The PDK used here is IHP SG13G2 with a modified .lib file: the timing, capacitance and power values were changed, while the .lef, .gds and wire RC files are unchanged. All results below are for the modified .lib, and differ from what the original PDK gives.

## src/rtl/alu_op_sequencer.sv

```systemverilog
// ALU operation sequencer: accepts one request at a time, drives a downstream
// combinational ALU for a per-opcode number of cycles, captures the result,
// updates the architectural HI/LO pair for div/mul, and holds a response
// until the consumer takes it.
module alu_op_sequencer #(
  parameter int unsigned SIMPLE_LAT = 1,
  parameter int unsigned MULDIV_LAT = 4
) (
  input  logic        clock,
  input  logic        reset_n,
  input  logic        req_valid,
  output logic        req_ready,
  input  logic [3:0]  req_op,
  input  logic [31:0] req_a,
  input  logic [31:0] req_b,
  output logic [31:0] alu_a,
  output logic [31:0] alu_b,
  output logic [3:0]  alu_op,
  input  logic [31:0] alu_out,
  input  logic [31:0] alu_out2,
  output logic        rsp_valid,
  input  logic        rsp_ready,
  output logic [31:0] rsp_lo,
  output logic [31:0] rsp_hi,
  output logic [3:0]  rsp_op,
  output logic        rsp_err,
  output logic [31:0] hi_reg,
  output logic [31:0] lo_reg
);

  typedef enum logic [1:0] {IDLE, EXEC, DONE} state_t;

  localparam logic [3:0] OP_DIV = 4'd3;
  localparam logic [3:0] OP_MUL = 4'd4;

  // Counter preloads: the EXEC state lasts LAT cycles, counting LAT-1 down to 0.
  localparam logic [3:0] SIMPLE_CNT = 4'(SIMPLE_LAT - 1);
  localparam logic [3:0] MULDIV_CNT = 4'(MULDIV_LAT - 1);

  function automatic logic is_muldiv(input logic [3:0] op);
    return (op == OP_DIV) || (op == OP_MUL);
  endfunction

  // Divide-by-zero is rejected up front so the ALU never sees it.
  function automatic logic is_legal(input logic [3:0] op, input logic [31:0] b);
    return (op >= 4'd1) && (op <= 4'd11) && !((op == OP_DIV) && (b == '0));
  endfunction

  state_t      state_q,  state_d;
  logic [3:0]  cnt_q,    cnt_d;
  logic [31:0] a_q,      a_d;
  logic [31:0] b_q,      b_d;
  logic [3:0]  op_q,     op_d;
  logic [31:0] rsp_lo_q, rsp_lo_d;
  logic [31:0] rsp_hi_q, rsp_hi_d;
  logic        rsp_err_q, rsp_err_d;
  logic [31:0] hi_q,     hi_d;
  logic [31:0] lo_q,     lo_d;

  // Next-state and datapath update for the IDLE/EXEC/DONE sequence.
  always_comb begin
    state_d   = state_q;
    cnt_d     = cnt_q;
    a_d       = a_q;
    b_d       = b_q;
    op_d      = op_q;
    rsp_lo_d  = rsp_lo_q;
    rsp_hi_d  = rsp_hi_q;
    rsp_err_d = rsp_err_q;
    hi_d      = hi_q;
    lo_d      = lo_q;
    unique case (state_q)
      IDLE: begin
        if (req_valid) begin
          a_d  = req_a;
          b_d  = req_b;
          op_d = req_op;
          if (is_legal(req_op, req_b)) begin
            state_d = EXEC;
            cnt_d   = is_muldiv(req_op) ? MULDIV_CNT : SIMPLE_CNT;
          end else begin
            state_d   = DONE;
            cnt_d     = '0;
            rsp_lo_d  = '0;
            rsp_hi_d  = '0;
            rsp_err_d = 1'b1;
          end
        end
      end
      EXEC: begin
        if (cnt_q != '0) begin
          cnt_d = cnt_q - 4'd1;
        end else begin
          state_d   = DONE;
          rsp_lo_d  = alu_out;
          rsp_hi_d  = is_muldiv(op_q) ? alu_out2 : '0;
          rsp_err_d = 1'b0;
          if (is_muldiv(op_q)) begin
            lo_d = alu_out;
            hi_d = alu_out2;
          end
        end
      end
      DONE: begin
        if (rsp_ready) state_d = IDLE;
      end
      default: state_d = IDLE;
    endcase
  end

  // State and datapath registers, all cleared by the asynchronous reset.
  always_ff @(posedge clock or negedge reset_n) begin
    if (!reset_n) begin
      state_q   <= IDLE;
      cnt_q     <= '0;
      a_q       <= '0;
      b_q       <= '0;
      op_q      <= '0;
      rsp_lo_q  <= '0;
      rsp_hi_q  <= '0;
      rsp_err_q <= 1'b0;
      hi_q      <= '0;
      lo_q      <= '0;
    end else begin
      state_q   <= state_d;
      cnt_q     <= cnt_d;
      a_q       <= a_d;
      b_q       <= b_d;
      op_q      <= op_d;
      rsp_lo_q  <= rsp_lo_d;
      rsp_hi_q  <= rsp_hi_d;
      rsp_err_q <= rsp_err_d;
      hi_q      <= hi_d;
      lo_q      <= lo_d;
    end
  end

  // Output decode; req_ready is gated by reset_n so it stays low during reset.
  always_comb begin
    req_ready = (state_q == IDLE) && reset_n;
    rsp_valid = (state_q == DONE);
    alu_a     = a_q;
    alu_b     = b_q;
    alu_op    = (state_q == EXEC) ? op_q : 4'b0000;
    rsp_lo    = rsp_lo_q;
    rsp_hi    = rsp_hi_q;
    rsp_op    = op_q;
    rsp_err   = rsp_err_q;
    hi_reg    = hi_q;
    lo_reg    = lo_q;
  end

endmodule

```

## config.mk

```make
export PLATFORM = ihp-sg13g2
export DESIGN_NAME = alu_op_sequencer
export DESIGN_NICKNAME = d
export VERILOG_FILES = /design/src/rtl/alu_op_sequencer.sv
export SDC_FILE = /design/constraint.sdc
export NUM_CORES = 1
export LEC_CHECK = 0
export ABC_AREA = 0
export BUFFER_PORTS_ARGS = -buffer_cell sg13g2_buf_2
export CORE_MARGIN = 20
export CORE_UTILIZATION = 50
export CTS_BUF_LIST = sg13g2_buf_8 sg13g2_buf_16
export CTS_CLUSTER_DIAMETER = 50
export CTS_CLUSTER_SIZE = 4
export DETAILED_ROUTE_END_ITERATION = 12
export HOLD_SLACK_MARGIN = 0.05
export LIB_FILES = /design/modified/sg13g2_stdcell_typ_1p20V_25C.lib
export PLACE_DENSITY = 0.89
export SYNTH_ARGS = -nofsm -noshare
export SYNTH_HDL_FRONTEND = slang
export SYNTH_SLANG_ARGS = --single-unit
```

## constraint.sdc

```tcl
create_clock -name clock -period 1.5 [get_ports clock]
set_input_delay 0.225 -clock clock [delete_from_list [all_inputs] [get_ports clock]]
set_output_delay 0.225 -clock clock [all_outputs]
set_load 0.02 [all_outputs]
```

## ihp-sg13g2_excerpts/config.mk

```make
# Some lines of ihp-sg13g2/config.mk
# The design's config.mk overrides what is set with ?=.
export DONT_USE_CELLS += \
sg13g2_lgcp_1 \
sg13g2_sighold \
sg13g2_slgcp_1 \
sg13g2_dfrbp_2
export IO_PLACER_V ?= Metal2
export IO_PLACER_H ?= Metal3
export CORE_MARGIN ?= 17.5
export PLACE_DENSITY ?= 0.65
export MIN_ROUTING_LAYER    ?= Metal2
export MAX_ROUTING_LAYER    ?= Metal5
```

## ihp-sg13g2_excerpts/tech.lef

```lef
# Some lines of ihp-sg13g2/lef/sg13g2_tech.lef
LAYER Metal2
  TYPE ROUTING ;
  DIRECTION VERTICAL ;
  PITCH 0.48 ;
  WIDTH 0.20 ;
END Metal2
LAYER Metal3
  TYPE ROUTING ;
  DIRECTION HORIZONTAL ;
  PITCH 0.42 ;
  WIDTH 0.20 ;
END Metal3
LAYER Metal4
  TYPE ROUTING ;
  DIRECTION VERTICAL ;
  PITCH 0.48 ;
  WIDTH 0.20 ;
END Metal4
LAYER Metal5
  TYPE ROUTING ;
  DIRECTION HORIZONTAL ;
  PITCH 0.42 ;
  WIDTH 0.20 ;
END Metal5
# Some lines of ihp-sg13g2/lef/sg13g2_stdcell.lef
SITE CoreSite
  CLASS CORE ;
  SIZE 0.48 BY 3.78 ;
END CoreSite
```

## ihp-sg13g2_excerpts/setRC.tcl

```tcl
# Some lines of ihp-sg13g2/setRC.tcl
# Resistance in kohm and capacitance in pF, per um of wire. Final timing uses extracted values instead.
set_layer_rc -layer Metal2 -resistance 2.53519E-03 -capacitance 1.69121E-04
set_layer_rc -layer Metal3 -resistance 1.54329E-03 -capacitance 1.82832E-04
set_layer_rc -layer Metal4 -resistance 6.31424E-04 -capacitance 1.66454E-04
set_layer_rc -layer Metal5 -resistance 6.84051E-04 -capacitance 8.57431E-05
set_wire_rc -signal -resistance 2.07259E-03 -capacitance 1.73072E-04
set_wire_rc -clock -resistance 2.48603E-03 -capacitance 1.44812E-04
```

## ihp-sg13g2_excerpts/modified/cells.lib

```liberty
/* modified .lib (not the original values) */
/* An excerpt, not the whole library; the values are the modified ones that the flow read. It holds,
   for a selection of cell families, the type with the most total area after synthesis of the first
   run. Some cells of the worst setup path after layout of the first run are included. Some of that
   path's arcs have their delay table, with only the index points near the path's slews and loads.
   Where several tables fit an arc's edges, the slowest sets its delay; tables that set no delay on
   this path are left out. Further tables are examples, with their first few index points only.
   Everything else is left out. */
/* /design/modified/sg13g2_stdcell_typ_1p20V_25C.lib (modified) */
library (sg13g2_stdcell_typ_1p20V_25C) {
  delay_model : table_lookup;
  capacitive_load_unit (1,pf);
  leakage_power_unit : "1pW";
  time_unit : "1ns";
  voltage_unit : "1V";
  nom_voltage : 1.2;
  power_lut_template (POWER_7x7ds1) {
    variable_1 : input_transition_time;
    variable_2 : total_output_net_capacitance;
  }
  lu_table_template (TIMING_DELAY_7x7ds1) {
    variable_1 : input_net_transition;
    variable_2 : total_output_net_capacitance;
  }
  power_lut_template (passive_POWER_7x1ds1) {
    variable_1 : input_transition_time;
  }
  cell (sg13g2_a21oi_1) {
    area : 9.072;
    cell_leakage_power : 122.49;
    pin (Y) {
      direction : "output";
      function : "!((A1*A2)+B1)";
    }
    pin (A1) {
      direction : "input";
      capacitance : 0.0029235;
      rise_capacitance : 0.00289634;
      fall_capacitance : 0.00295066;
    }
    pin (A2) {
      direction : "input";
      capacitance : 0.00295801;
      rise_capacitance : 0.00300295;
      fall_capacitance : 0.00291307;
    }
    pin (B1) {
      direction : "input";
      capacitance : 0.00279194;
      rise_capacitance : 0.00286034;
      fall_capacitance : 0.00272356;
    }
  }
  cell (sg13g2_a22oi_1) {
    area : 10.8486;
    pin (Y) {
      direction : "output";
      function : "!((A1*A2)+(B1*B2))";
      timing () {
        related_pin : "B1";
        timing_sense : negative_unate;
        timing_type : combinational;
        when : "(A1 * !A2)";
        cell_rise (TIMING_DELAY_7x7ds1) {
          index_1 ("0.0186, 0.0966, 0.174");
          index_2 ("0.001, 0.0234");
          values ( \
            "0.0376281, 0.124928", \
            "0.0578118, 0.14865", \
            "0.071579, 0.171358" \
          );
        }
      }
    }
    pin (A1) {
      direction : "input";
      capacitance : 0.0030105;
      rise_capacitance : 0.00298815;
      fall_capacitance : 0.00303285;
    }
    pin (A2) {
      direction : "input";
      capacitance : 0.00300282;
      rise_capacitance : 0.00305265;
      fall_capacitance : 0.002953;
    }
    pin (B1) {
      direction : "input";
      capacitance : 0.00294673;
      rise_capacitance : 0.0030798;
      fall_capacitance : 0.00281368;
    }
    pin (B2) {
      direction : "input";
      capacitance : 0.00292493;
      rise_capacitance : 0.00298643;
      fall_capacitance : 0.00286344;
    }
  }
  cell (sg13g2_and2_1) {
    area : 9.072;
    cell_leakage_power : 151.371;
    pin (X) {
      direction : "output";
      function : "(A*B)";
    }
    pin (A) {
      direction : "input";
      capacitance : 0.00211032;
      rise_capacitance : 0.00211183;
      fall_capacitance : 0.00210881;
    }
    pin (B) {
      direction : "input";
      capacitance : 0.00210498;
      rise_capacitance : 0.00214928;
      fall_capacitance : 0.00206067;
    }
  }
  cell (sg13g2_and3_1) {
    area : 12.7008;
    pin (X) {
      direction : "output";
      function : "(A*B*C)";
      timing () {
        related_pin : "A";
        timing_sense : positive_unate;
        timing_type : combinational;
        cell_rise (TIMING_DELAY_7x7ds1) {
          index_1 ("0.174, 0.3294");
          index_2 ("0.001, 0.0234, 0.039");
          values ( \
            "0.168025, 0.258102, 0.309459", \
            "0.207007, 0.299771, 0.351224" \
          );
        }
      }
    }
    pin (A) {
      direction : "input";
      capacitance : 0.00210465;
      rise_capacitance : 0.00209874;
      fall_capacitance : 0.00211055;
    }
    pin (B) {
      direction : "input";
      capacitance : 0.00208696;
      rise_capacitance : 0.00212192;
      fall_capacitance : 0.002052;
    }
    pin (C) {
      direction : "input";
      capacitance : 0.00209366;
      rise_capacitance : 0.00213859;
      fall_capacitance : 0.00204873;
    }
  }
  cell (sg13g2_buf_2) {
    area : 9.072;
    pin (X) {
      direction : "output";
      function : "A";
      timing () {
        related_pin : "A";
        timing_sense : positive_unate;
        timing_type : combinational;
        cell_rise (TIMING_DELAY_7x7ds1) {
          index_1 ("0.0186, 0.0966, 0.174");
          index_2 ("0.001, 0.0468");
          values ( \
            "0.0364444, 0.0820313", \
            "0.0607805, 0.10707", \
            "0.0765265, 0.123779" \
          );
        }
        cell_fall (TIMING_DELAY_7x7ds1) {
          index_1 ("0.0186, 0.0966, 0.174");
          index_2 ("0.001, 0.0468");
          values ( \
            "0.039681, 0.0796692", \
            "0.0632637, 0.104097", \
            "0.0787683, 0.12084" \
          );
        }
      }
    }
    pin (A) {
      direction : "input";
      capacitance : 0.00225256;
      rise_capacitance : 0.00229018;
      fall_capacitance : 0.00221495;
    }
  }
  cell (sg13g2_buf_8) {
    area : 23.5872;
    cell_leakage_power : 699.617;
    pin (X) {
      direction : "output";
      function : "A";
    }
    pin (A) {
      direction : "input";
      capacitance : 0.00736657;
      rise_capacitance : 0.00748961;
      fall_capacitance : 0.00724354;
    }
  }
  cell (sg13g2_dfrbpq_1) {
    area : 48.9888;
    cell_leakage_power : 770.879;
    pin (Q) {
      direction : "output";
      function : "IQ";
      timing () {
        related_pin : "CLK";
        timing_sense : non_unate;
        timing_type : rising_edge;
        cell_rise (TIMING_DELAY_7x7ds1) {
          index_1 ("0.0186, 0.0966");
          index_2 ("0.001, 0.0234, 0.039");
          values ( \
            "0.187574, 0.265867, 0.317846", \
            "0.23266, 0.311642, 0.363761" \
          );
        }
      }
    }
    pin (CLK) {
      direction : "input";
      capacitance : 0.00224344;
      rise_capacitance : 0.00240517;
      fall_capacitance : 0.00205475;
      internal_power () {
        rise_power (passive_POWER_7x1ds1) {
          index_1 ("0.0186, 0.0966");
          values ( \
            "0.0170121, 0.0164172" \
          );
        }
      }
    }
    pin (D) {
      direction : "input";
      capacitance : 0.00114989;
      rise_capacitance : 0.00114172;
      fall_capacitance : 0.00115807;
    }
    pin (RESET_B) {
      direction : "input";
      capacitance : 0.00412019;
      rise_capacitance : 0.00412824;
      fall_capacitance : 0.00411349;
    }
    ff (IQ,IQN) {
      clear : "RESET_B'";
      clocked_on : "CLK";
      next_state : "D";
    }
  }
  cell (sg13g2_inv_1) {
    area : 5.4432;
    cell_leakage_power : 81.9042;
    pin (Y) {
      direction : "output";
      function : "!(A)";
      timing () {
        related_pin : "A";
        timing_sense : negative_unate;
        timing_type : combinational;
        cell_rise (TIMING_DELAY_7x7ds1) {
          index_1 ("0.0186, 0.0966, 0.174");
          index_2 ("0.001, 0.0234");
          values ( \
            "0.0137783, 0.0568809", \
            "0.0266884, 0.0853439", \
            "0.0331377, 0.10789" \
          );
        }
      }
    }
    pin (A) {
      direction : "input";
      capacitance : 0.00295347;
      rise_capacitance : 0.00300678;
      fall_capacitance : 0.00290018;
    }
  }
  cell (sg13g2_mux2_1) {
    area : 18.144;
    cell_leakage_power : 310.387;
    pin (X) {
      direction : "output";
      function : "(!S*A0)+(S*A1)";
      timing () {
        related_pin : "A0";
        timing_sense : positive_unate;
        timing_type : combinational;
        cell_rise (TIMING_DELAY_7x7ds1) {
          index_1 ("0.0186, 0.0966, 0.174");
          index_2 ("0.001, 0.0234, 0.039");
          values ( \
            "0.0676534, 0.128128, 0.16614", \
            "0.0980647, 0.158824, 0.196918", \
            "0.118759, 0.180283, 0.2185" \
          );
        }
      }
      internal_power () {
        related_pin : "S";
        rise_power (POWER_7x7ds1) {
          index_1 ("0.0186, 0.0966, 0.174");
          index_2 ("0.001, 0.0234");
          values ( \
            "0.0160659, 0.0167395", \
            "0.0159042, 0.0165437", \
            "0.015849, 0.0163632" \
          );
        }
      }
    }
    pin (A0) {
      direction : "input";
      capacitance : 0.00189077;
      rise_capacitance : 0.00191965;
      fall_capacitance : 0.00186189;
    }
    pin (A1) {
      direction : "input";
      capacitance : 0.00196153;
      rise_capacitance : 0.00199029;
      fall_capacitance : 0.00193278;
    }
    pin (S) {
      direction : "input";
      capacitance : 0.00343421;
      rise_capacitance : 0.00346568;
      fall_capacitance : 0.00340274;
    }
  }
  cell (sg13g2_nand2_2) {
    area : 10.8864;
    cell_leakage_power : 240.892;
    pin (Y) {
      direction : "output";
      function : "!(A*B)";
    }
    pin (A) {
      direction : "input";
      capacitance : 0.00458513;
      rise_capacitance : 0.00466106;
      fall_capacitance : 0.0045092;
    }
    pin (B) {
      direction : "input";
      capacitance : 0.00468477;
      rise_capacitance : 0.00488089;
      fall_capacitance : 0.00448864;
    }
  }
  cell (sg13g2_nand4_1) {
    area : 10.8864;
    pin (Y) {
      direction : "output";
      function : "!(A*B*C*D)";
      timing () {
        related_pin : "D";
        timing_sense : negative_unate;
        timing_type : combinational;
        cell_fall (TIMING_DELAY_7x7ds1) {
          index_1 ("0.0186, 0.0966, 0.174");
          index_2 ("0.001, 0.0234, 0.039");
          values ( \
            "0.072172, 0.226974, 0.333592", \
            "0.0946508, 0.252287, 0.359219", \
            "0.110055, 0.272689, 0.380089" \
          );
        }
      }
    }
    pin (A) {
      direction : "input";
      capacitance : 0.00235424;
      rise_capacitance : 0.00238003;
      fall_capacitance : 0.00232846;
    }
    pin (B) {
      direction : "input";
      capacitance : 0.00246848;
      rise_capacitance : 0.00254772;
      fall_capacitance : 0.00238923;
    }
    pin (C) {
      direction : "input";
      capacitance : 0.00248384;
      rise_capacitance : 0.0025735;
      fall_capacitance : 0.00239417;
    }
    pin (D) {
      direction : "input";
      capacitance : 0.00245946;
      rise_capacitance : 0.00255944;
      fall_capacitance : 0.00235948;
    }
  }
  cell (sg13g2_nor4_1) {
    area : 10.8864;
    cell_leakage_power : 171.59;
    pin (Y) {
      direction : "output";
      function : "!(A+B+C+D)";
      timing () {
        related_pin : "A";
        timing_sense : negative_unate;
        timing_type : combinational;
        cell_rise (TIMING_DELAY_7x7ds1) {
          index_1 ("0.0186, 0.0966");
          index_2 ("0.001, 0.0234");
          values ( \
            "0.14252, 0.4706", \
            "0.173628, 0.502668" \
          );
        }
      }
    }
    pin (A) {
      direction : "input";
      capacitance : 0.00313609;
      rise_capacitance : 0.00310002;
      fall_capacitance : 0.00317214;
    }
    pin (B) {
      direction : "input";
      capacitance : 0.00315315;
      rise_capacitance : 0.00314356;
      fall_capacitance : 0.00316273;
    }
    pin (C) {
      direction : "input";
      capacitance : 0.00312095;
      rise_capacitance : 0.00313548;
      fall_capacitance : 0.0031064;
    }
    pin (D) {
      direction : "input";
      capacitance : 0.00297422;
      rise_capacitance : 0.00307068;
      fall_capacitance : 0.00287777;
    }
  }
  cell (sg13g2_o21ai_1) {
    area : 9.072;
    cell_leakage_power : 184.894;
    pin (Y) {
      direction : "output";
      function : "!((A1+A2)*B1)";
      timing () {
        related_pin : "A2";
        timing_sense : negative_unate;
        timing_type : combinational;
        cell_fall (TIMING_DELAY_7x7ds1) {
          index_1 ("0.0186, 0.0966, 0.174");
          index_2 ("0.001, 0.0234, 0.039");
          values ( \
            "0.0460072, 0.156397, 0.231496", \
            "0.0732018, 0.197427, 0.273496", \
            "0.0880674, 0.231253, 0.310927" \
          );
        }
      }
      internal_power () {
        related_pin : "B1";
        rise_power (POWER_7x7ds1) {
          index_1 ("0.0186, 0.0966, 0.174");
          index_2 ("0.001, 0.0234");
          values ( \
            "0.00207137, 0.00269951", \
            "0.00188378, 0.00241082", \
            "0.00206514, 0.0022339" \
          );
        }
      }
    }
    pin (A1) {
      direction : "input";
      capacitance : 0.0023938;
      rise_capacitance : 0.00245957;
      fall_capacitance : 0.00232803;
    }
    pin (A2) {
      direction : "input";
      capacitance : 0.00237183;
      rise_capacitance : 0.00250455;
      fall_capacitance : 0.0022391;
    }
    pin (B1) {
      direction : "input";
      capacitance : 0.00227884;
      rise_capacitance : 0.00234273;
      fall_capacitance : 0.00221494;
    }
  }
  cell (sg13g2_or4_1) {
    area : 14.5152;
    cell_leakage_power : 172.512;
    pin (X) {
      direction : "output";
      function : "(A+B+C+D)";
      timing () {
        related_pin : "A";
        timing_sense : positive_unate;
        timing_type : combinational;
        cell_rise (TIMING_DELAY_7x7ds1) {
          index_1 ("0.0186, 0.0966");
          index_2 ("0.001, 0.0234");
          values ( \
            "0.078358, 0.159142", \
            "0.128331, 0.208937" \
          );
        }
      }
    }
    pin (A) {
      direction : "input";
      capacitance : 0.00219967;
      rise_capacitance : 0.00221087;
      fall_capacitance : 0.00218848;
    }
    pin (B) {
      direction : "input";
      capacitance : 0.00212258;
      rise_capacitance : 0.00215241;
      fall_capacitance : 0.00209275;
    }
    pin (C) {
      direction : "input";
      capacitance : 0.00209473;
      rise_capacitance : 0.00213806;
      fall_capacitance : 0.00205141;
    }
    pin (D) {
      direction : "input";
      capacitance : 0.00202495;
      rise_capacitance : 0.00211358;
      fall_capacitance : 0.00193631;
    }
  }
}
```

Results with the modified .lib:
The excerpt's cells in the synthesized netlist of the first run
{"lib_cell": "dfrbpq_1", "count": 203, "area_um2": 9944.7}
{"lib_cell": "mux2_1", "count": 99, "area_um2": 1796.3}
{"lib_cell": "o21ai_1", "count": 99, "area_um2": 898.1}
{"lib_cell": "inv_1", "count": 100, "area_um2": 544.3}
{"lib_cell": "nand2_2", "count": 31, "area_um2": 337.5}
{"lib_cell": "buf_8", "count": 8, "area_um2": 188.7}
{"lib_cell": "nor4_1", "count": 10, "area_um2": 108.9}
{"lib_cell": "buf_2", "count": 10, "area_um2": 90.7}
{"lib_cell": "and2_1", "count": 8, "area_um2": 72.6}
{"lib_cell": "a21oi_1", "count": 7, "area_um2": 63.5}
{"lib_cell": "a22oi_1", "count": 2, "area_um2": 21.7}
{"lib_cell": "or4_1", "count": 1, "area_um2": 14.5}
{"lib_cell": "and3_1", "count": 1, "area_um2": 12.7}
{"lib_cell": "nand4_1", "count": 1, "area_um2": 10.9}
{"lib_cell": "other types (15)", "count": 84, "area_um2": 734.8}
{"lib_cell": "total", "count": 664, "area_um2": 14839.9}

Slew, load and delay along the final worst setup path of the first run
Extracted parasitics: loads include the wires, and delays are computed at the effective capacitance, not at the whole load.
{"block": "layout_path_start", "path_type": "input to register", "port_arrival_ns": 0.2250}
{"lib_cell": "buf_2", "arc": "A to X", "edges": "fall to fall", "input_wire_delay_ns": 0.0001, "input_transition_ns": 0.0001, "load_pF": 0.0077, "arc_delay_ns": 0.0399, "out_arrival_ns": 0.2650}
{"lib_cell": "nor4_1", "arc": "A to Y", "edges": "fall to rise", "input_wire_delay_ns": 0.0000, "input_transition_ns": 0.0157, "load_pF": 0.0114, "arc_delay_ns": 0.2936, "out_arrival_ns": 0.5586}
{"lib_cell": "and3_1", "arc": "A to X", "edges": "rise to rise", "input_wire_delay_ns": 0.0002, "input_transition_ns": 0.2952, "load_pF": 0.0127, "arc_delay_ns": 0.2465, "out_arrival_ns": 0.8054}
{"lib_cell": "nand4_1", "arc": "D to Y", "edges": "rise to fall", "input_wire_delay_ns": 0.0002, "input_transition_ns": 0.0848, "load_pF": 0.0116, "arc_delay_ns": 0.1658, "out_arrival_ns": 0.9713}
{"lib_cell": "a22oi_1", "arc": "B1 to Y", "edges": "fall to rise", "input_wire_delay_ns": 0.0002, "input_transition_ns": 0.1492, "load_pF": 0.0101, "arc_delay_ns": 0.1064, "out_arrival_ns": 1.0779}
{"lib_cell": "buf_2", "arc": "A to X", "edges": "rise to rise", "input_wire_delay_ns": 0.0001, "input_transition_ns": 0.0883, "load_pF": 0.0199, "arc_delay_ns": 0.0770, "out_arrival_ns": 1.1549}
{"lib_cell": "buf_2", "arc": "A to X", "edges": "rise to rise", "input_wire_delay_ns": 0.0007, "input_transition_ns": 0.0339, "load_pF": 0.0238, "arc_delay_ns": 0.0638, "out_arrival_ns": 1.2194}
{"lib_cell": "buf_1", "arc": "A to X", "edges": "rise to rise", "input_wire_delay_ns": 0.0002, "input_transition_ns": 0.0379, "load_pF": 0.0325, "arc_delay_ns": 0.0964, "out_arrival_ns": 1.3160}
{"lib_cell": "o21ai_1", "arc": "A2 to Y", "edges": "rise to fall", "input_wire_delay_ns": 0.0005, "input_transition_ns": 0.0897, "load_pF": 0.0064, "arc_delay_ns": 0.1003, "out_arrival_ns": 1.4168}
{"block": "layout_path_end", "t_arrival_ns": 1.4169, "t_required_ns": 1.5227, "slack_ns": 0.1058}

Results with the modified .lib:
==> results of run 1 <==
[power breakdown]
group          internal (mW)  total, mW  switching (mW)
logic                   4.08       7.43            3.34
registers               16.1       16.9           0.792
clock network           8.65       10.5            1.89
[critical path: stages]
cell and delay [ns]:
buf_2 0.04, nor4_1 0.29, and3_1 0.25, nand4_1 0.17, a22oi_1 0.11, buf_2 0.08, buf_2 0.06, buf_1 0.10
o21ai_1 0.10
[cell families after synthesis]
| group | after synthesis | share of synthesized area (%) |
|---|---|---|
| buffers and inverters | 134 | 6.64 |
| flip-flops | 203 | 67.0 |
| AO/OA/AOI/OAI | 110 | 6.80 |
| multiplexers | 99 | 12.1 |
| AND/OR/NAND/NOR | 118 | 7.45 |
[final cells by class]
type                       count  area, µm²
clock buffer                  65       2750
multi-input combinational    327       3920
fill                        1027       7650
inverter                     100        544
clock inverter                 3       20.0
sequential                   203       9940
timing repair buffer         431       3750
[routing by layer]
metal	track usage [%]	share of wire [%]
Metal3	17.4	45
Metal2	28.8	52
Metal4	0.177	3.0
Metal5	0	0
[final timing paths]
check / endpoint / cells after the start
max: rsp_hi[28] / 9
min: rsp_hi[1] / 3
max reg2reg: hi_reg[27] / 9
min reg2reg: rsp_err / 2
max in group asynchronous: hi_reg[17] / 5
min in group asynchronous: alu_b[16] / 2
[timing repair]
item / 4_1_cts / 5_1_grt
endpoints found under the setup margin: 0 / 7
hold buffers: 0 / 0
resized for setup: 0 / 1
setup buffers: 0 / 1
[placed cells by master, fill, tap and decap left out]
master	instances
o21ai_1	99
nor2b_2	1
nand2b_1	3
and2_1	8
buf_16	56
inv_1	101
nand4_1	1
buf_1	87
buf_8	9
nand2_1	40
and4_1	2
a21o_1	2
inv_2	2
dfrbpq_1	203
nor3_1	5
nor3_2	2
nand2_2	31
and3_1	1
buf_2	344
nor4_1	10
a22oi_1	2
or2_1	1
nor2_1	7
nand3_1	1
nor2b_1	3
mux2_1	99
or4_1	1
a21oi_1	7
nor4_2	1
==> metrics.txt, run 1 <==
status finished clean; first-pass GRT wire length ~57 mm; Mapped Cells 664; post-place setup slack -0.0383 ns; Util after Layout between 70% and 80%; Peak VDD IR 18.3 mV; Ys Warns 1; Detailed Place HPWL 29.4 mm; DR DRC count 0; dpl cell area 18100 µm²; Synth top area share 67.0%; area of the mapped netlist about 15000 µm²; total grt overflow 0; vias in the first global route 6905; Worst setup EP type register; worst hold margin between 0.15 and 0.2 ns; routed vias 6668; top_reg_cell synth dfrbpq_1; CTS Root Cell buf_8; Final Max Tran Viols 0; Die ar. 45100 µm²; Slew @ Worst Pin 0.295 ns; Post-Layout Cell Count between 1000 and 1500; Seq/Total Area, Yosys 67.0%; clk sinks 203; Mapped Nets 800; latest clock arrival within the worst-skew pair 0.18 ns; routed wl Metal3 ~17 mm; max-fanout violation count 0; Initial DRC Count roughly 460; skew final 0.00574 ns; Detailed Routing Iterations Pass 1 5; LEAKAGE 755 nW; port bufs 338; setup ws final ~0.11 ns; final-report setup violation count 0; Num CTS Buffers 61; maximum clock rate 717 MHz; initial antenna violation count 0; largest net degree at the start of global routing 9; tap cells 0; Fin. Hold Viols 0; Nets 1260; Setup TNS 0 ns; HP Class primary input to register; Bufs on Longest Clock Path 3; Crit path required time around 1.5 ns; Routed WL per cell ~35 µm; diode count 0; post-route cell area 20900 µm²; placed insts between 1000 and 1500; Initial Util 51.9%; FP Rows 44; CP Class primary input to register; die width 212 µm; synth top area cells dfrbpq_1 (67%), mux2_1 (12%), o21ai_1 (6.1%); H-tree Lvls 3; area leader, netlist dfrbpq_1; Slew headroom 88.2%; Routed WL ~39 mm; Core Box Area 28600 µm²; Post-synth top cells dfrbpq_1 (203), inv_1 (100), mux2_1 (99), o21ai_1 (99), nand2_1 (40); hold_sp alu_out2[1]; synthesized area per cell roughly 22 µm²; share of cells above drive strength 1 39.5%; count leader, synth dfrbpq_1; Max Cap Viol 0; CP max FO 7; Tmin final 1.39 ns; Synth cell types 29; WL Metal2 20.5 mm; CTS tree done; die height between 200 and 250 µm; reg2reg start cnt_q[2]; Metal4 Routed Length roughly 1.2 mm; via/cell ratio between 5 and 6; FF-to-FF setup slack 0.11 ns; Worst Path Arrival 1.42 ns; Syn-to-layout area delta 41.0%; Seq cells post-synth 203; GPL Wtd Cong 0.623; Post-DRT Antenna Nets 0; power per cell area approximately 1700 nW/µm²; clock slew seen by the registers of the worst setup and hold paths 0.01 ns; Tcrit/Tclk final 92.9%; CP startpoint req_b[11]; PnR Total Power around 35 mW; startpoint types primary input; # IOs 339; All-Layer GR Usage a little under an eighth
Power figures use the tool's default switching activity.
==> run 2, diff against run 1 <==
--- a/config.mk
+++ b/config.mk
@@ -7,8 +7,10 @@
 export LEC_CHECK = 0
 export ABC_AREA = 0
 export BUFFER_PORTS_ARGS = -buffer_cell sg13g2_buf_2
+export CELL_PAD_IN_SITES_DETAIL_PLACEMENT = 0
+export CELL_PAD_IN_SITES_GLOBAL_PLACEMENT = 1
 export CORE_MARGIN = 20
-export CORE_UTILIZATION = 50
+export CORE_UTILIZATION = 40
 export CTS_BUF_LIST = sg13g2_buf_8 sg13g2_buf_16
 export CTS_CLUSTER_DIAMETER = 50
 export CTS_CLUSTER_SIZE = 4
Results with the modified .lib:
==> run 2 against run 1 <==
Against the previous run: largest cell class unchanged; register-to-register slack improved by 0.03 ns; die area rose by 20%; global-route usage fell by 2.5 points; non-clock buffer count fell by 4; sequential power barely moved.
==> metrics.txt, run 2 (synthesized netlist as in run 1, its figures left out) <==
status finished clean; via/cell ratio roughly 5.6; PnR Total Power 34.6 mW; Setup TNS 0 ns; final-report setup violation count 0; CP Class register to register; die width 233 µm; Max Cap Viol 0; vias in the first global route just under 7000; GPL Wtd Cong 0.610; area of the multi-input gates 3910 µm²; Tmin final 1.37 ns; Final Max Tran Viols 0; die height about 230 µm; Die ar. 54100 µm²; startpoint types register; Slew headroom 90.3%; Routed WL per cell ~33 µm; All-Layer GR Usage 8.77%; Worst setup EP type register; CTS Root Cell buf_8; DR DRC count 0; CP max FO 8; FP Rows 50; HP Class primary input to register; clock slew seen by the registers of the worst setup and hold paths around 0.01 ns; Util after Layout 57.6%; Bufs on Longest Clock Path 3; RSZ-0062 raised after global routing false; maximum clock rate approximately 730 MHz; Nets around 1300; most frequent cells in the layout buf_2 (345), dfrbpq_1 (203), inv_1 (103); Fin. Hold Viols 0; hold_sp alu_out2[27]; post-place setup slack 0.0232 ns; Post-DRT Antenna Nets 0; Initial Util 40.9%; clk sinks around 200; Worst Path Arrival 1.41 ns; # IOs around 340; initial antenna violation count 0; R2R depth 6; Crit path required time ~1.5 ns; LEAKAGE 1170 nW; latest clock arrival within the worst-skew pair 0.18 ns; power per cell area around 1700 nW/µm²; reg2reg start cnt_q[2]; Detailed Routing Iterations Pass 1 4; Syn-to-layout area delta 40.8%; routed vias 6313; H-tree Lvls 3; largest net degree at the start of global routing 9; CTS tree done; Tcrit/Tclk final 91.1%; worst hold margin 0.190 ns; number of fill cells in the layout between 1500 and 2000; Detailed Place HPWL 29.4 mm; diode count 0; Core Box Area 36300 µm²; Num CTS Buffers 61; port bufs around 340; R2R Path End lo_reg[21]; PostCTS Resize Cnt 0; CTS Hold Buffers Added 0; first-pass GRT wire length ~54 mm; setup ws final 0.133 ns; total grt overflow 0; Slew @ Worst Pin ~0.24 ns; Initial DRC Count about 250; Setup Buffers After CTS 0; FF-to-FF setup slack 0.13 ns; Peak VDD IR 23.7 mV; skew final 0.00456 ns; tap cells 0; CP startpoint cnt_q[2]; Seq. cell area 9940 µm²; max-fanout violation count 0; most common cell after layout, fill and taps aside buf_2; Routed WL 36.6 mm; share of cells above drive strength 1 39.5%; CP endpoint lo_reg[21]
## run 2: cell types whose count changed in the layout (fill, tap and decap cells not counted)
cell | previous run | this run
buf_1 | 87 | 82
buf_2 | 344 | 345
inv_1 | 101 | 103
inv_2 | 2 | 1
nor3_1 | 5 | 6
nor3_2 | 2 | 1
## run 2: where the power goes
group / switching [mW] / internal [mW]
sequential: 0.719 / 16.1
combinational: 3.24 / 4.06
clock: 1.85 / 8.65
## run 2: how the worst min path moves through the flow
stage / to / slack [ns] / cells past startpoint
final: hi_reg[27] / 0.19 / 3
after global routing: hi_reg[27] / 0.17 / 3
after CTS: rsp_lo[19] / 0.17 / 3
after detailed placement: rsp_err / 0.29 / 2
after global placement: rsp_err / 0.28 / 2
after floorplan: cnt_q[3] / 0.32 / 2
## run 2: layout make-up
cell class	instances	share of cell area [%]
clock buffers	65	13.2
clock inverters	4	0.113
inverters	100	2.60
multi-input cells	327	18.7
flip-flops and latches	203	47.6
repair buffers	427	17.8
## run 2: metrics by stage
| stage | instances | cell area (µm²) |
|---|---|---|
| final | 1126 | 20900 |
| after global routing | 1126 | 20900 |
| after CTS | 1126 | 20900 |
| after detailed placement | 1057 | 18100 |
| after global placement | 1057 | 18100 |
| after floorplan | 664 | 14800 |
## run 2: worst max-delay path, stage by stage, from the launching register on
cell and delay, ns:
dfrbpq_1 0.26, nor4_2 0.20, nand2_2 0.11, nor3_1 0.21, buf_1 0.15, buf_1 0.14
mux2_1 0.16
## run 2: metal layers
layer	track usage [%]	routed length, µm	up-vias
Metal1	-	-	3261
Metal2	20.6	18500	2995
Metal3	15.1	17700	55
Metal4	0	448	2
Metal5	0	4	-
==> run 3, diff against run 2 <==
--- a/config.mk
+++ b/config.mk
@@ -5,7 +5,7 @@
 export SDC_FILE = /design/constraint.sdc
 export NUM_CORES = 1
 export LEC_CHECK = 0
-export ABC_AREA = 0
+export ABC_AREA = 1
 export BUFFER_PORTS_ARGS = -buffer_cell sg13g2_buf_2
 export CELL_PAD_IN_SITES_DETAIL_PLACEMENT = 0
 export CELL_PAD_IN_SITES_GLOBAL_PLACEMENT = 1
@@ -15,9 +15,10 @@
 export CTS_CLUSTER_DIAMETER = 50
 export CTS_CLUSTER_SIZE = 4
 export DETAILED_ROUTE_END_ITERATION = 12
+export GPL_TIMING_DRIVEN = 0
 export HOLD_SLACK_MARGIN = 0.05
 export LIB_FILES = /design/modified/sg13g2_stdcell_typ_1p20V_25C.lib
-export PLACE_DENSITY = 0.89
+export PLACE_DENSITY = 0.88
 export SYNTH_ARGS = -nofsm -noshare
 export SYNTH_HDL_FRONTEND = slang
 export SYNTH_SLANG_ARGS = --single-unit
Results with the modified .lib:
==> run 3 against run 2 <==
Against the previous run: sequential share of layout area down 4.2 points; cell area up 9.7%; cell count up 23%; area after synthesis up 11%; flip-flop and latch count unchanged; first-iteration DRC count up 6.9%; clock skew up 0.0016 ns; worst hold slack better by 0.013 ns; fmax up 3.7%; non-clock buffer count up 26; largest cell class unchanged.
==> metrics.txt, run 3 <==
status finished clean; first-pass GRT wire length roughly 61 mm; Fin. Hold Viols 0; Final Max Tran Viols 0; total grt overflow 0; vias in the first global route 7778; Slew headroom 92.7%; largest net degree at the start of global routing 9; Psw 6.69 mW; Post-synth top cells nand2_1 (279), dfrbpq_1 (203), inv_1 (137), mux2_1 (96), nand2_2 (65); number of fill cells in the layout 2146; LEAKAGE 1330 nW; routed vias 7216; port bufs 338; Setup Buffers After CTS 0; FF-to-FF setup slack 0.18 ns; via/cell ratio 5.22; dpl cell area 20100 µm²; maximum clock rate between 700 and 800 MHz; max-fanout violation count 0; post-route cell area 22900 µm²; diode count 0; Die ar. 59100 µm²; crit path buf inv count 7; switch share 18.3%; family with the most delay on the worst path buffers and inverters; P_int 29.9 mW; Initial DRC Count 263; Initial Util 40.7%; Mapped Nets about 1000; Routed WL between 40 and 50 mm; tap cells 0; Detailed Routing Iterations Pass 1 4; Worst setup EP type register; synth top area cells dfrbpq_1 (60%), nand2_1 (12%), mux2_1 (11%); final-report setup violation count 0; Post-DRT Antenna Nets 0; Core Box Area 40600 µm²; Worst Path Arrival 1.36 ns; die height 243 µm; die width 243 µm; Top Layer Used Metal5; CTS Root Cell buf_8; R2R Path End rsp_lo[20]; clk sinks slightly above 200; count leader, synth nand2_1; HP Class primary input to register; CTS tree done; Metal4 Routed Length around 500 µm; power per cell area 1600 nW/µm²; sequential power share 46.4%; Bufs on Longest Clock Path 3; Crit path required time 1.54 ns; routed wl Metal3 20.1 mm; slowest CP cell dfrbpq_1; hold depth 2; WL Metal2 21.5 mm; Ys Warns 1; Top cell by count, worst path nand2_2; Synth top area share between 60% and 70%; All-Layer GR Usage 9.22%; R2R depth 15; Max Cap Viol 0; Seq cells post-synth 203; worst-path cell chain inv_2 -> nand3_1 -> nand2b_1 -> inv_2 -> nor2_2 -> a21oi_2 -> nand2_2 -> inv_1 -> nand2_2 -> buf_8 -> buf_1 -> buf_16 -> buf_1 -> nand2_2 -> nand2_1; CTS Hold Buffers Added 0; post-place setup slack -0.0333 ns; PostCTS Resize Cnt 0; latest clock arrival within the worst-skew pair 0.19 ns; most frequent cells in the layout buf_2 (349), nand2_1 (279), dfrbpq_1 (203); RSZ-0062 raised after global routing false; skew final between 0.006 and 0.007 ns; Seq. cell area 9940 µm²; PnR Total Power around 37 mW; reg2reg start cnt_q[1]; hold_sp req_a[14]; Worst Hold Endpoint alu_a[14]; Max stage delay on crit path 0.21 ns; Peak VDD IR roughly 32 mV; share of cells above drive strength 1 37.0%; combinational share of power 24.6%; placed insts 1308; area of the multi-input gates just over 5000 µm²; DR DRC count 0; startpoint types register; area leader, netlist dfrbpq_1; GPL Wtd Cong 0.626; clock slew seen by the registers of the worst setup and hold paths 0.01 ns; Mapped Cells 896; FP Rows 53; top_reg_cell synth dfrbpq_1; CP max FO 8; most common cell after layout, fill and taps aside buf_2; Routed WL per cell approximately 30 µm; # IOs 339; Tcrit/Tclk final 87.9%; Nets 1509; CP Class register to register; H-tree Lvls 3; initial antenna violation count 0; Synth cell types 23; synthesized area per cell around 18 µm²; setup ws final approximately 0.18 ns; Slew @ Worst Pin ~0.18 ns; Num CTS Buffers 63; area of the mapped netlist 16500 µm²; Seq/Total Area, Yosys 60.2%; Detailed Place HPWL 33.8 mm; Syn-to-layout area delta 38.9%; Clk network pwr share 29.0%; Post-Layout Cell Count 1383; Tmin final between 1 and 1.5 ns
-- run 3: per-layer routing --
| metal | global-route usage (%) | vias up |
|---|---|---|
| Metal3 | 15.6 | 76 |
| Metal4 | 0 | 4 |
| Metal1 | - | 3884 |
| Metal2 | 21.7 | 3252 |
| Metal5 | 0.112 | - |
-- run 3: cell families (layout without fill, tap and decap cells) --
logic type / count (synthesis) / after routing / synth area share (%)
and+or+nand+nor: 361 / 361 / 17.6
buffers and inverters: 185 / 672 / 8.75
muxes: 96 / 96 / 10.6
DFF: 203 / 203 / 60.2
AOI/OAI and AO/OA: 51 / 51 / 2.90
-- run 3: worst max-delay path by stage --
stage	startpoint	endpoint	slack [ns]	cells past startpoint
global route	cnt_q[1]	rsp_lo[20]	0.03	15
global placement	reset_n	lo_reg[10]	-0.55	1
CTS	state_q[1]	lo_reg[20]	0.05	14
finish	cnt_q[1]	rsp_lo[20]	0.18	15
detailed placement	req_b[1]	rsp_lo[20]	-0.03	15
floorplan	state_q[1]	hi_reg[0]	0.54	12
-- run 3: through the flow --
step	utilization [%]	TNS [ns]	hold slack (ns)
3_5_place_dp	49.6	-0.152	0.270
6_report	56.5	0	0.203
4_1_cts	56.5	0	0.174
5_1_grt	56.5	0	0.180
3_3_place_gp	48.2	-93.65	0.269
2_1_floorplan	-	0	0.260
-- run 3: power by group through the flow --
stage                     Clock (mW)  Sequential, mW  Combinational (mW)
after floorplan                    0            18.1                4.01
after global placement             0            17.0                8.70
after detailed placement           0            17.0                9.12
after CTS                       10.6            17.0                9.13
after global routing            10.9            17.1                9.65
final                           10.6            17.0                9.01
-- run 3: cell type report --
cell class	instances	share of cell area, %
multi-input combinational	508	22.3
clock buffer	65	12.0
buffer	41	2.81
sequential	203	43.4
clock inverter	10	0.261
timing repair buffer	412	15.7
inverter	144	3.49
-- run 3: worst reg2reg max path: cells and delay by family, from the launching register on --
kind / cells / stage delay, ns
AOI/OAI and AO/OA: 1 / 0.05
buffers and inverters: 7 / 0.48
DFF: 1 / 0.21
and+or+nand+nor: 7 / 0.45
